[src/rtl/cbd_bernoulli_sampler_pipe.sv]
// Multi-lane Bernoulli-threshold / centered-binomial sampler emitting one polynomial per start.
// Input beat to output beat takes two cycles at one beat per cycle; out_ready low stalls both stages.
module cbd_bernoulli_sampler_pipe #(
  parameter int LANES      = 4,
  parameter int COMP_WIDTH = 8,
  parameter int COEF_WIDTH = 4,
  parameter int POLY_N     = 256
) (
  input  logic                          clk,
  input  logic                          rst_n,
  input  logic                          start_i,
  input  logic                          mode_i,
  input  logic [1:0]                    eta_i,
  input  logic [COMP_WIDTH-1:0]         threshold_i,
  input  logic                          in_valid,
  output logic                          in_ready,
  input  logic [LANES*COMP_WIDTH-1:0]   in_data,
  output logic                          out_valid,
  input  logic                          out_ready,
  output logic [LANES-1:0]              out_sign,
  output logic [LANES*COEF_WIDTH-1:0]   out_coef,
  output logic                          out_last,
  output logic                          busy,
  output logic                          done
);
  localparam int BEATS = POLY_N / LANES;
  localparam int CNT_W = $clog2(BEATS + 1);
  localparam logic [CNT_W-1:0] BEATS_C = CNT_W'(BEATS);
  localparam logic [CNT_W-1:0] LAST_C  = CNT_W'(BEATS - 1);

  typedef enum logic [1:0] {IDLE, RUN, DRAIN} state_t;
  state_t state, state_nxt;

  logic                        mode_q;
  logic [1:0]                  eta_q;
  logic [COMP_WIDTH-1:0]       thr_q;
  logic [CNT_W-1:0]            in_cnt, out_cnt;
  logic                        s1_valid;
  logic [LANES*COMP_WIDTH-1:0] s1_data;
  logic                        s1_load, s2_load, in_fire, out_fire_last;
  logic [LANES-1:0]            calc_sign;
  logic [LANES*COEF_WIDTH-1:0] calc_coef;

  // Only r[5:0] feed the binomial path; the threshold compare is done by the caller.
  function automatic logic [COEF_WIDTH:0] sample(input logic [5:0] r, input logic md,
                                                 input logic eta3, input logic lt);
    logic [1:0] a, b;
    logic s;
    logic [COEF_WIDTH-1:0] c;
    a = 2'(r[0]) + 2'(r[1]) + (eta3 ? 2'(r[2]) : 2'd0);
    b = eta3 ? (2'(r[3]) + 2'(r[4]) + 2'(r[5])) : (2'(r[2]) + 2'(r[3]));
    if (md) begin
      s = (a >= b);
      c = COEF_WIDTH'(a) - COEF_WIDTH'(b);
    end else begin
      s = lt;
      c = lt ? COEF_WIDTH'(1) : '1;
    end
    return {s, c};
  endfunction

  assign s2_load       = !out_valid || out_ready;
  assign s1_load       = !s1_valid || s2_load;
  assign in_ready      = (state == RUN) && (in_cnt != BEATS_C) && s1_load;
  assign in_fire       = in_valid && in_ready;
  assign out_fire_last = out_valid && out_ready && out_last;
  assign busy          = (state != IDLE);

  always_comb begin
    calc_sign = '0;
    calc_coef = '0;
    for (int l = 0; l < LANES; l++) begin
      {calc_sign[l], calc_coef[l*COEF_WIDTH +: COEF_WIDTH]} =
        sample(s1_data[l*COMP_WIDTH +: 6], mode_q, (eta_q != 2'd2),
               (s1_data[l*COMP_WIDTH +: COMP_WIDTH] < thr_q));
    end
  end

  always_comb begin
    state_nxt = state;
    case (state)
      IDLE:    if (start_i) state_nxt = RUN;
      RUN:     if (in_fire && in_cnt == LAST_C) state_nxt = DRAIN;
      DRAIN:   if (out_fire_last) state_nxt = IDLE;
      default: state_nxt = IDLE;
    endcase
  end

  always_ff @(posedge clk or negedge rst_n) begin
    if (!rst_n) begin
      state   <= IDLE;
      mode_q  <= 1'b0;
      eta_q   <= 2'd0;
      thr_q   <= '0;
      in_cnt  <= '0;
      out_cnt <= '0;
      done    <= 1'b0;
    end else begin
      state <= state_nxt;
      done  <= (state == DRAIN) && out_fire_last;
      if (state == IDLE && start_i) begin
        mode_q  <= mode_i;
        eta_q   <= eta_i;
        thr_q   <= threshold_i;
        in_cnt  <= '0;
        out_cnt <= '0;
      end else begin
        if (in_fire) in_cnt <= in_cnt + CNT_W'(1);
        if (s2_load && s1_valid) out_cnt <= out_cnt + CNT_W'(1);
      end
    end
  end

  // out_cnt counts beats entering S2, so it tags the final beat as it is loaded.
  always_ff @(posedge clk or negedge rst_n) begin
    if (!rst_n) begin
      s1_valid  <= 1'b0;
      s1_data   <= '0;
      out_valid <= 1'b0;
      out_sign  <= '0;
      out_coef  <= '0;
      out_last  <= 1'b0;
    end else begin
      if (s1_load) begin
        s1_valid <= in_fire;
        if (in_fire) s1_data <= in_data;
      end
      if (s2_load) begin
        out_valid <= s1_valid;
        out_last  <= s1_valid && (out_cnt == LAST_C);
        if (s1_valid) begin
          out_sign <= calc_sign;
          out_coef <= calc_coef;
        end
      end
    end
  end
endmodule
[config.mk]
export PLATFORM = ihp-sg13g2
export DESIGN_NAME = cbd_bernoulli_sampler_pipe
export DESIGN_NICKNAME = d
export VERILOG_FILES = /design/src/rtl/cbd_bernoulli_sampler_pipe.sv
export SDC_FILE = /design/constraint.sdc
export NUM_CORES = 1
export LEC_CHECK = 0
export BUFFER_PORTS_ARGS = -buffer_cell sg13g2_buf_4
export CAP_MARGIN = 10
export CORE_AREA = 20 20 173 146
export CTS_CLUSTER_SIZE = 7
export DETAILED_ROUTE_END_ITERATION = 16
export DIE_AREA = 0 0 193 166
export PLACE_DENSITY = 0.79
export RECOVER_POWER = 50
export SETUP_SLACK_MARGIN = 0.3
export SYNTH_ARGS = -nofsm -noshare
export SYNTH_HDL_FRONTEND = slang
export SYNTH_SLANG_ARGS = --single-unit
[constraint.sdc]
create_clock -name clk -period 1.1 [get_ports clk]
set_input_delay 0.055 -clock clk [delete_from_list [all_inputs] [get_ports clk]]
set_output_delay 0.055 -clock clk [all_outputs]
set_load 0.01 [all_outputs]
==> Word level (Yosys, flattened, before mapping) <==
Cells that the tools add are included.
{ "totals": {"reg_bits": 83, "in_bits": 48, "word_cells": 105} }
{ "classes": {"n_reduce_logical": 21, "n_eq_ne": 9, "n_lt_le_gt_ge": 8, "muxes": 28, "add_sub_neg": 26} }
{ "ops": {"columns": ["cell", "count"], "rows": [
  ["8-bit less-than comparator", 4],
  ["4-bit two-way mux", 8],
  ["7-bit two-way mux", 4],
  ["1-bit by 1-bit adder with 2-bit output", 12],
  ["2-bit by 1-bit adder with 2-bit output", 8],
  ["7-bit by 1-bit adder with 7-bit output, second input constant", 2],
  ["7-bit by 6-bit equality test with 1-bit output, second input constant", 2],
  ["2-bit two-way mux", 7],
  ["2-bit by 2-bit subtractor with 3-bit output", 4],
  ["1-bit logical AND", 10],
  ["2-bit >= comparator", 4],
  ["1-bit two-way mux", 8],
  ["7-bit != test, second input constant", 1],
  ["2-bit != test, second input constant", 3],
  ["2-bit one-hot mux with 3 select lines", 1],
  ["2-bit nonzero test", 3],
  ["2-bit AND reduction", 2],
  ["3-bit AND reduction", 1],
  ["2-bit by 1-bit equality test with 1-bit output, second input constant", 1],
  ["2-bit equality test, second input constant", 1],
  ["1-bit zero test", 2],
  ["2-bit zero test", 1],
  ["1-bit logical OR", 2],
  ["2-bit by 1-bit != test with 1-bit output, second input constant", 1]
]} }

==> Longest topological paths before layout <==
Gate-level depths: netlist (run 1).
{ "depth": {"ltp_word": 8, "ltp_mapped": 8, "depth_no_buf": 6} }

==> Worst setup path after synthesis (run 1) <==
OpenSTA, ideal clock, no wires.
{ "synth_timing": {"path_kind": "flip-flop to flip-flop", "start": "register state[0]", "end": "register state[0]", "stages_incl_launch_ff": 8, "setup_slack_ns": -0.101, "period_less_slack_ns": 1.201, "t_required_ns": 0.981, "setup_time_ns": 0.119, "arrival_time_ns": 1.082, "cell_sequence": "dfrbpq_1 > nor2b_2 > and2_1 > and4_1 > buf_2 > nand4_1 > or3_1 > a21o_1"} }
{ "synth_via": {"elab_chain_cells": 7, "elab_cells_between_ends": 12, "cone_classes": "eq/ne (5); mux (1); reduce/logical (6)"} }
{ "synth_lines": {"columns": ["element", "line", "rtl"], "rows": [
  ["start: declaration", "32", "state_t state, state_nxt;"],
  ["start signal: assignment", "99", "state <= state_nxt;"],
  ["2-bit by 1-bit equality test with 1-bit output", "64, 81", null],
  ["1-bit logical AND (2 in a row)", "64", "assign in_ready = (state == RUN) && (in_cnt != BEATS_C) && s1_load;"],
  ["1-bit logical AND", "65", "assign in_fire = in_valid && in_ready;"],
  ["1-bit logical AND", "83", "RUN: if (in_fire && in_cnt == LAST_C) state_nxt = DRAIN;"],
  ["2-bit by 1-bit != test with 1-bit output (no line)", null, null],
  ["3-bit AND reduction (no line)", null, null]
]} }
Parallel ways exist; a longest one is shown, timed or not.
A chain may end at the register's enable or synchronous reset.

==> Final worst setup path (run 1) <==
{ "layout_timing": {"start": "register eta_q[1]", "end": "register out_sign[3]"} }
{ "layout_via": {"elab_chain_cells": 5, "elab_cells_between_ends": 6, "cone_classes": "add/sub (1); order compare (1); eq/ne (1); mux (3)"} }
{ "layout_lines": {"columns": ["element", "line", "rtl"], "rows": [
  ["start: declaration", "35", "logic [1:0] eta_q;"],
  ["start signal: assignment", "103", "eta_q <= eta_i;"],
  ["2-bit != test (*)", "74", "sample(s1_data[l*COMP_WIDTH +: 6], mode_q, (eta_q != 2'd2),"],
  ["1-bit two-way mux", "50", "a = 2'(r[0]) + 2'(r[1]) + (eta3 ? 2'(r[2]) : 2'd0);"],
  ["2-bit by 1-bit adder with 2-bit output", "50", null],
  ["2-bit >= comparator (*)", "53", "s = (a >= b);"],
  ["1-bit two-way mux (*)", "52", "if (md) begin"],
  ["end signal: assignment", "132", "out_sign <= calc_sign;"],
  ["end: declaration", "20", "output logic [LANES-1:0] out_sign,"]
]} }
Mark *: on every way between the ends. The rest lies on a longest branch, timed or not.

==> metrics.md, run 1 <==
| Metric | Value |
|---|---|
| Port bufs | 72 |
| Core Area | 18500 um^2 |
| Routed Antenna Nets | 0 |
| Fin Setup TNS | -1.04 ns |
| Longest Clk Path Bufs | 2 |
| CTS tree | built |
| DRC violations left | 0 |
| Min cycle time layout | 1.24 ns |
| CTS root buffer | buf_8 |
| Setup crit end kind | flop |
| CTS H-tree lvls | 4 |
| Leakage | 491 nW |
| Post-synth top area share | 0.466 |
| Clock Latency Late Sink | ~0.3 ns |
| Distinct cell type count after synthesis | 33 |
| RSZ-0062 raised after global routing | yes |
| Max VDD drop | 26200 uV |
| Share of cells above drive strength 1 | 0.239 |
| Total GRT Usage | 0.0837 |
| Synthesis-to-layout area growth | 54.9% |
| Failing checks | fanout limit, setup timing |
| Finished Core Util | 0.697 |
| Largest net degree at the start of global routing | 17 |
| Post-Route WL | 20800 um |
| Row count | 32 |
| Avg WL per Cell | 26.1 um |
| Area leader, netlist | dfrbpq_1 |
| Synth Instances | 498 |
| Initial antenna violation count | 0 |
| Finish-stage setup viols | 15 |
| Slew Viols, Final | 0 |
| CTS Buf Count | 17 |
| Status | finished with violations |
| Sequential-to-total area share from yosys stat | 0.466 |
| Least-Margin Pin Slew | 0.242 ns |
| CP required | approximately 1.3 ns |
| Pins over their fanout limit | 1 |
| Cell Area, Synth | 8300 um^2 |
| # diodes | 0 |
| Via density per instance | 5.91 |
| Clk slew on worst S/H paths | 0.03 ns |
| Die Y | 166 um |
| Global-route wire length before repair | ~31000 um |
| Post-Synthesis Net Count | ~550 |
| Post-Place Cell Area | 10000 um^2 |
| Worst min path class | in2reg |
| Final period utilization | 1.13 |
| Max Cap Viol | 0 |
| Ports | 73 |
| Yosys warns | 1 |
| DP HPWL | 13900 um |
| Routability cong. | 0.504 |
| F_max | a little over 800 MHz |
| Commonest cells post-synth | 79 x dfrbpq_1, 38 x mux2_1, 35 x o21ai_1 |
| Die Area | 32000 um^2 |
| Inst Count DP | 642 |
| Setup CP Type | reg2reg |
| Pre-CTS setup slack | -0.141 ns |
| Yosys reg bits | 79 |
| P per Cell Area | between 1000 and 1500 nW/um^2 |
| CP startpoint kind | flop |
| Die extent in x | between 150 and 200 um |
| Post-route setup slack | -0.141 ns |
| Hold Fails Final Rpt | 0 |
| Critical path arrival | around 1.4 ns |
| Tapcells | 0 |
| Cell Count, Final, Fillers Out | 796 |
| Clk sinks | slightly below 80 |
| Worst rel slew slack | 0.903 |
| Crit-path max FO | 5 |
| DR pass1 iterations | 4 |
| Count leader, synth | dfrbpq_1 |
| Initial DRC count | 315 |
| Initial Util | 0.450 |
| Mean Syn Cell Area | 16.7 um^2 |
| Layout Skew | 0.00672 ns |
| Congestion Overflow GR | 0 |
| Synth Flop Type | dfrbpq_1 |
| Post-route design area | 12900 um^2 |
| Top cells by area, synth | dfrbpq_1 47%, mux2_1 8.3%, xnor2_1 5.1%, o21ai_1 3.8%, nor2_1 2.9% |
| Via Count | between 4000 and 5000 |
| Vias in the first global route | 4624 |
| Nets | 831 |
==> metrics by stage <==
stage,hold WS [ns],power (mW)
2_1_floorplan,0.151,10.2
3_3_place_gp,0.225,11.6
3_5_place_dp,0.234,11.9
4_1_cts,0.00447,16.0
5_1_grt,-0.00256,17.5
6_report,0.0257,16.7
==> registers in the layout, indices dropped and copies added, names as in the netlist <==
signal and flops:
out_sign 4, done 1, eta_q 2, out_valid 1, state 2, out_coef 12, s1_data 32, out_cnt 7
mode_q 1, thr_q 8, s1_valid 1, in_cnt 7, out_last 1
==> cell families (layout without fill, tap and decap cells) <==
logic type	after synthesis	in the layout	share of synthesized area
AND/OR/NAND/NOR	181	181	0.199
AO/OA/AOI/OAI	86	86	0.108
flip-flops	79	79	0.466
buffers and inverters	71	369	0.0682
XOR/XNOR	42	42	0.0734
multiplexers	39	39	0.0854
==> critical path, stage by stage (launching register included) <==
cell and delay [ns]:
dfrbpq_2 0.20, nor2b_2 0.12, buf_8 0.09, buf_16 0.07, buf_1 0.08, buf_8 0.08, a21oi_1 0.03, a21o_1 0.16
a21oi_2 0.07, nand3b_1 0.12, and3_1 0.11
==> final timing paths <==
path	cells after the start	slack (ns)	from	end
worst max-delay path	10	-0.14	eta_q[1]	out_sign[3]
worst max register to register	10	-0.14	eta_q[1]	out_sign[3]
worst min-delay path	3	0.03	out_ready	done
worst min register to register	1	0.30	out_cnt[6]	out_last
max in group asynchronous	4	0.13	rst_n	in_cnt[6]
min in group asynchronous	2	0.46	rst_n	out_sign[3]
==> cell type report <==
cell class	count	area, um^2
clock buffer	31	851
sequential	79	3910
multi-input combinational	348	4050
inverter	32	176
timing repair buffer	305	3870
clock inverter	1	5.44
fill	782	5600
==> routing by layer <==
metal,vias up,wire length (um),GRT usage
Metal1,2362,-,-
Metal3,220,8170,0.121
Metal2,2121,11400,0.222
Metal4,2,1240,0.00259
Metal5,-,6,0
==> power breakdown <==
group	internal [mW]	switching, mW	total, mW
clock network	2.32	1.04	3.36
logic	3.93	3.26	7.19
registers	5.46	0.708	6.16
==> placed cells by master, fill, tap and decap left out, types with 3 or more instances in the layout <==
cell / count
buf_4: 54
xor2_1: 13
dlygate4sd2_1: 12
a21o_1: 10
nand2b_1: 19
and2_1: 8
nor4_2: 4
mux2_1: 38
buf_16: 26
nor3_2: 4
buf_1: 151
and3_1: 6
a22oi_1: 18
xnor2_1: 29
nand3b_1: 7
a221oi_1: 9
dfrbpq_2: 22
buf_8: 22
nor3_1: 6
or3_1: 3
nand4_1: 10
dfrbpq_1: 57
nand3_1: 11
nor2_1: 27
and4_1: 5
nor2_2: 6
o21ai_1: 35
nor2b_1: 17
nand2_2: 15
inv_1: 32
buf_2: 26
nand2_1: 17
or2_1: 7
dlygate4sd3_1: 45
a21oi_1: 12
==> timing repair <==
action / in CTS / in global routing
endpoints found under the hold margin: 45 / 0
gates resized for setup: 69 / 45
setup buffers: 57 / 20
endpoints found under the setup margin: 79 / 81
hold buffers: 45 / 0
pin swaps: 42 / 40
Power figures use the tool's default switching activity.
==> inputs of run 2 (changes only) <==
--- a/config.mk
+++ b/config.mk
@@ -14,6 +14,8 @@
 export PLACE_DENSITY = 0.79
 export RECOVER_POWER = 50
 export SETUP_SLACK_MARGIN = 0.3
+export SLEW_MARGIN = 10
 export SYNTH_ARGS = -nofsm -noshare
 export SYNTH_HDL_FRONTEND = slang
 export SYNTH_SLANG_ARGS = --single-unit
+export TNS_END_PERCENT = 10
==> run 2 against run 1 <==
The run still ends with fanout limit, setup timing unresolved. Sequential share of layout area is 1.6 points higher. Register-to-register slack worse by 0.05 ns. First-iteration DRC count is 4.1% lower. Cell count is 5.4% lower. Wire length is 8.1% lower. Clock power is 1% lower. Clock-buffer cell count stayed put. Largest cell class unchanged.
==> metrics.md, run 2 (synthesis gave the netlist of run 1 again) <==
| Metric | Value |
|---|---|
| Status | finished with violations |
| Failing checks | fanout limit, setup timing |
| DRC violations left | 0 (unchanged) |
| Max Cap Viol | 0 (unchanged) |
| WL Metal2 | 10100 um (-11%) |
| Pins over their fanout limit | 1 (unchanged) |
| Largest net degree at the start of global routing | 17 (unchanged) |
| Congestion Overflow GR | 0 (unchanged) |
| Clock power frac | 0.207 (+0.006) |
| CTS tree | built |
| Worst min path class | in2reg |
| Share of cells above drive strength 1 | 0.223 (-0.0156) |
| CTS Buf Count | 17 (unchanged) |
| Initial Util | 0.450 (unchanged) |
| Register share of total power | 0.384 (+0.015) |
| CTS H-tree lvls | 4 (unchanged) |
| Max stage delay cell, worst path | xor2_1 |
| Setup crit end kind | flop |
| Avg WL per Cell | 25.4 um (-2.8%) |
| Die extent in x | 193 um (unchanged) |
| Port bufs | 72 (unchanged) |
| Ports | 73 (unchanged) |
| CP required | 1.26 ns (-0.02 ns) |
| Slew Viols, Final | 0 (unchanged) |
| Post-Place Cell Area | 9970 um^2 (-0.76%) |
| Min cycle time layout | 1.29 ns (+0.0461 ns) |
| CP max stage delay | 0.21 ns (about the same) |
| Final period utilization | 1.17 (+0.0419) |
| Switching Fraction | 0.295 (-0.00393) |
| GR peak layer | Metal2 |
| Routability cong. | 0.523 (+3.7%) |
| Via density per instance | 5.82 (-1.6%) |
| Largest reg by FF count | s1_data |
| Row count | 32 (unchanged) |
| F_max | 777 MHz (-3.6%) |
| Wire length on Metal4 | 710 um (-43%) |
| Vias in the first global route | 4536 (-1.9%) |
| Die Area | 32000 um^2 (unchanged) |
| Metal3 wire length | 8260 um (+1.0%) |
| Via Count | 4380 (-6.9%) |
| CP Cell Sequence | xor2_1 > buf_1 > buf_1 > buf_1 > buf_1 > buf_1 > buf_1 > buf_2 > nand2_2 > xnor2_1 > a22oi_1 |
| Global-route wire length before repair | 29600 um (-4.9%) |
| Nets | 788 (-5.2%) |
| # diodes | 0 (unchanged) |
| Critical path arrival | 1.45 ns (+0.03 ns) |
| Cell internal pwr | 11.3 mW (-3.7%) |
| CTS root buffer | buf_8 |
| Finish-stage setup viols | 20 (+5) |
| Clk slew on worst S/H paths | 0.03 ns (about the same) |
| Gate power share | 0.409 (-0.021) |
| DR pass1 iterations | 4 (unchanged) |
| Commonest non-fill, non-tap cell in the layout | buf_1 |
| Routed Antenna Nets | 0 (unchanged) |
| Longest Clk Path Bufs | 2 (unchanged) |
| Hold Fails Final Rpt | 0 (unchanged) |
| Metal3 Resource Use GR | 0.125 (+0.00425) |
| Fin Setup TNS | -1.11 ns (-0.0739 ns) |
| Post-Route WL | 19100 um (-8.1%) |
| Clock Latency Late Sink | 0.30 ns (about the same) |
| Leakage | 509 nW (+3.7%) |
| Crit-path max FO | 5 (unchanged) |
| P per Cell Area | 1320 nW/um^2 (+1.2%) |
| Hold-fix buffers, CTS | 45 (unchanged) |
| Core Area | 18500 um^2 (unchanged) |
| Post-route design area | 12200 um^2 (-5.4%) |
| Clk sinks | 79 (unchanged) |
| Most used cell, CP | buf_1 |
| Total GRT Usage | 0.0793 (-0.00437) |
| Max VDD drop | 16100 uV (-39%) |
| Hold_ws | 0.0149 ns (-0.0107 ns) |
| Worst rel slew slack | 0.903 (about the same) |
| DP HPWL | 13700 um (-1.2%) |
| Most frequent cells in the layout | 125 x buf_1, 63 x dfrbpq_1, 57 x buf_4 |
| Initial antenna violation count | 0 (unchanged) |
| Synthesis-to-layout area growth | 46.5% |
| Layout Skew | 0.0111 ns (+0.00442 ns) |
| Post-route setup slack | -0.187 ns (-0.0461 ns) |
| Metal2 Usage GRT | 0.199 (-0.0230) |
| Routing usage on Metal4 | 0.000682 (-0.00191) |
| Least-Margin Pin Slew | 0.244 ns (+0.00172 ns) |
| Largest register FFs | 32 (unchanged) |
| Initial DRC count | 302 (-4.1%) |
| Die Y | 166 um (unchanged) |
| Net switching power | 4.73 mW (-5.5%) |
| Finished Core Util | 0.659 (-0.0374) |
| Overall Power | 16.0 mW (-4.2%) |
| Top flop regs | s1_data x32, out_coef x12, thr_q x8 |
| Setup CP Type | reg2reg |
| Tapcells | 0 (unchanged) |
| RSZ-0062 raised after global routing | yes |
| CP startpoint kind | flop |
run 2: critical path, delay by kind of cell (launching register included):
family | cells | cell delay (ns)
buf+inv | 7 | 0.55
xor+xnor | 2 | 0.30
flops | 1 | 0.19
compound gates | 1 | 0.07
simple gates | 1 | 0.05
run 2: worst paths after layout:
kind | startpoint | to | slack, ns | cells after the start
max | s1_data[28] | out_coef[12] | -0.19 | 11
min | out_ready | s1_valid | 0.01 | 3
max reg2reg | s1_data[28] | out_coef[12] | -0.19 | 11
min reg2reg | out_coef[0] | out_coef[0] | 0.29 | 2
max in group asynchronous | rst_n | out_valid | 0.11 | 4
min in group asynchronous | rst_n | s1_data[16] | 0.40 | 2
run 2: power groups by stage:
stage / Clock [mW] / Sequential (mW) / Combinational [mW]
2_1_floorplan: 0 / 5.83 / 3.96
3_3_place_gp: 0 / 6.07 / 5.42
3_5_place_dp: 0 / 6.11 / 5.64
4_1_cts: 3.35 / 6.14 / 6.33
5_1_grt: 3.47 / 6.25 / 7.12
6_report: 3.31 / 6.14 / 6.56
run 2: per-stage QoR:
stage                     cells  worst slack [ns]
final                       753            -0.187
after global routing        753            -0.303
after CTS                   744           -0.0755
after detailed placement    646           -0.0850
after global placement      646           -0.0313
after floorplan             498           -0.0558
run 2: timing repair:
action | CTS | global route
setup endpoints to repair | 79 | 93
setup buffers | 21 | 9
cloned | 0 | 0
hold endpoints to repair | 47 | 1
gates resized for setup | 61 | 23
pin swaps | 49 | 23
run 2: final cells by class:
type | count | area [um^2]
sequential | 79 | 3900
timing repair buffer | 262 | 3200
clock buffer | 31 | 851
clock inverter | 1 | 5.44
inverter | 32 | 176
fill | 861 | 6290
multi-input combinational | 348 | 4040
run 2: per-layer routing:
metal,up-vias,share of wire
Metal1,2267,-
Metal2,1978,0.53
Metal3,135,0.43
Metal4,0,0.037
Metal5,-,0
==> inputs of run 3 (changes only) <==
--- a/config.mk
+++ b/config.mk
@@ -8,6 +8,7 @@
 export BUFFER_PORTS_ARGS = -buffer_cell sg13g2_buf_4
 export CAP_MARGIN = 10
 export CORE_AREA = 20 20 173 146
+export CTS_BUF_LIST = sg13g2_buf_4 sg13g2_buf_8
 export CTS_CLUSTER_SIZE = 7
 export DETAILED_ROUTE_END_ITERATION = 16
 export DIE_AREA = 0 0 193 166
==> run 3 against run 2 <==
The run still ends with fanout limit, setup timing unresolved. Sequential power is essentially flat. Fmax grew 7.2%. Core utilization shrank 3.9 points. First-iteration DRC count grew 7.0%. Register-to-register slack gained 0.09 ns. Via count shrank 3.2%. Largest cell class unchanged.
==> metrics.md, run 3 (synthesis gave the netlist of run 1 again) <==
| Metric | Value |
|---|---|
| Most used cell, CP | nor4_2 |
| Least-Margin Pin Slew | 0.230 ns (-0.0140 ns) |
| Most frequent cells in the layout | 95 x buf_1, 72 x buf_4, 62 x dfrbpq_1 |
| Fin Setup TNS | -0.681 ns (+0.429 ns) |
| Via density per instance | 5.88 (+1.0%) |
| CP max stage delay | 0.19 ns (-0.02 ns) |
| Routed Antenna Nets | 0 (unchanged) |
| Commonest non-fill, non-tap cell in the layout | buf_1 |
| Max Cap Viol | 0 (unchanged) |
| Clk sinks | 79 (unchanged) |
| CTS H-tree lvls | 4 (unchanged) |
| Max VDD drop | 18500 uV (+15%) |
| Longest Clk Path Bufs | 2 (unchanged) |
| Total GRT Usage | 0.0742 (-0.00507) |
| DP HPWL | 13700 um (unchanged) |
| CTS root buffer | buf_8 |
| Tapcells | 0 (unchanged) |
| Initial DRC count | 323 (+7.0%) |
| Die extent in x | 193 um (unchanged) |
| Leakage | 537 nW (+5.5%) |
| Largest reg by FF count | s1_data |
| Nets | 757 (-3.9%) |
| Pre-CTS setup slack | -0.0850 ns (unchanged) |
| Status | finished with violations |
| Worst min path class | in2reg |
| Vias in the first global route | 4278 (-5.7%) |
| CP required | 1.21 ns (-0.05 ns) |
| # diodes | 0 (unchanged) |
| Post-Route WL | 18400 um (-3.7%) |
| RSZ-0062 raised after global routing | yes |
| Largest register FFs | 32 (unchanged) |
| Die Y | 166 um (unchanged) |
| Die Area | 32000 um^2 (unchanged) |
| P per Cell Area | 1280 nW/um^2 (-3.0%) |
| Overall Power | 14.6 mW (-8.7%) |
| Finish-stage setup viols | 22 (+10%) |
| CTS Buf Count | 17 (unchanged) |
| F_max | 833 MHz (+7.2%) |
| Congestion Overflow GR | 0 (unchanged) |
| Synthesis-to-layout area growth | 37.8% |
| Largest net degree at the start of global routing | 17 (unchanged) |
| CP startpoint kind | flop |
| Top flop regs | s1_data x32, out_coef x12, thr_q x8 |
| Post-route design area | 11400 um^2 (-5.9%) |
| Share of cells above drive strength 1 | 0.251 (+0.0276) |
| DR pass1 iterations | 4 (unchanged) |
| Failing checks | fanout limit, setup timing |
| Min cycle time layout | 1.20 ns (-0.0861 ns) |
| Initial antenna violation count | 0 (unchanged) |
| Critical path arrival | 1.31 ns (-0.14 ns) |
| Initial Util | 0.450 (unchanged) |
| Setup CP Type | reg2reg |
| Post-Place Cell Area | 9970 um^2 (unchanged) |
| Avg WL per Cell | 25.5 um (+0.42%) |
| DRC violations left | 0 (unchanged) |
| Slew Viols, Final | 0 (unchanged) |
| Via Count | 4242 (-3.2%) |
| Layout Skew | 0.00790 ns (-0.00324 ns) |
| Crit-path max FO | 8 (+3) |
| Final period utilization | 1.09 (-0.0783) |
| Clk slew on worst S/H paths | 0.03 ns (about the same) |
| Pins over their fanout limit | 1 (unchanged) |
| Core Area | 18500 um^2 (unchanged) |
| Row count | 32 (unchanged) |
| Max stage delay cell, worst path | dfrbpq_2 |
| Clock Latency Late Sink | 0.23 ns (-0.07 ns) |
| CTS tree | built |
| Setup crit end kind | flop |
| Post-route setup slack | -0.101 ns (+0.0862 ns) |
| Port bufs | 72 (unchanged) |
| CP Cell Sequence | buf_2 > nor2b_2 > buf_8 > nor4_2 > nor4_2 > or3_1 > a22oi_1 > nor2b_1 |
| Routability cong. | 0.523 (unchanged) |
| Worst rel slew slack | 0.908 (+0.00559) |
| Global-route wire length before repair | 27500 um (-6.8%) |
| Ports | 73 (unchanged) |
| Hold Fails Final Rpt | 0 (unchanged) |
| Finished Core Util | 0.620 (-0.0392) |
run 3: changes by cell type in the layout (fill, tap and decap cells not counted), moves of 3 or more:
cell	previous run	this run
buf_1	125	95
buf_2	22	17
inv_1	32	46
nand2_1	23	20
nand2_2	9	12
buf_16	19	2
buf_4	57	72
buf_8	17	35
dlygate4sd3_1	45	27
dlygate4sd2_1	8	0
run 3: final cells by class:
| type | instances | area [um^2] |
|---|---|---|
| fill | 917 | 7020 |
| multi-input combinational | 348 | 4040 |
| sequential | 79 | 3900 |
| timing repair buffer | 231 | 2840 |
| clock buffer | 17 | 401 |
| inverter | 32 | 176 |
| clock inverter | 15 | 81.6 |
run 3: final timing paths:
check                            start          end  slack (ns)  cells past startpoint
max in group asynchronous        rst_n    out_valid        0.44                      3
max reg2reg                   eta_q[0]  out_coef[3]       -0.10                      8
max                           eta_q[0]  out_coef[3]       -0.10                      8
min in group asynchronous        rst_n  s1_data[16]        0.10                      1
min                        in_data[23]  s1_data[23]        0.02                      2
min reg2reg                 out_cnt[6]     out_last        0.30                      1
run 3: worst max-delay path: cells and delay by family (launching register included):
family	cells	cell delay, ns
AO/OA/AOI/OAI	1	0.14
AND/OR/NAND/NOR	5	0.58
flip-flops	1	0.19
buffers and inverters	2	0.16
run 3: repair_timing:
action	in CTS	in global routing
hold buffers	4	23
cloned	0	0
pin swaps	40	40
endpoints found under the setup margin	78	79
setup buffers	10	7
endpoints found under the hold margin	4	23
resized for setup	44	39
run 3: metal layers:
layer	vias to the layer above	wire (um)	global-route usage
Metal5	-	42	0
Metal4	2	559	0.00109
Metal3	98	8120	0.124
Metal2	1941	9670	0.176
Metal1	2201	-	-
run 3: stage by stage:
step	instances	hold WS (ns)
final	722	0.0159
after global routing	722	0.000940
after CTS	692	0.000373
after detailed placement	646	0.223
after global placement	646	0.220
after floorplan	498	0.151
run 3: where the power goes:
part | total (mW) | internal (mW) | switching [mW]
clock | 1.99 | 1.17 | 0.827
combinational | 6.47 | 3.49 | 2.98
sequential | 6.14 | 5.44 | 0.702
total | 14.6 | 10.1 | 4.51
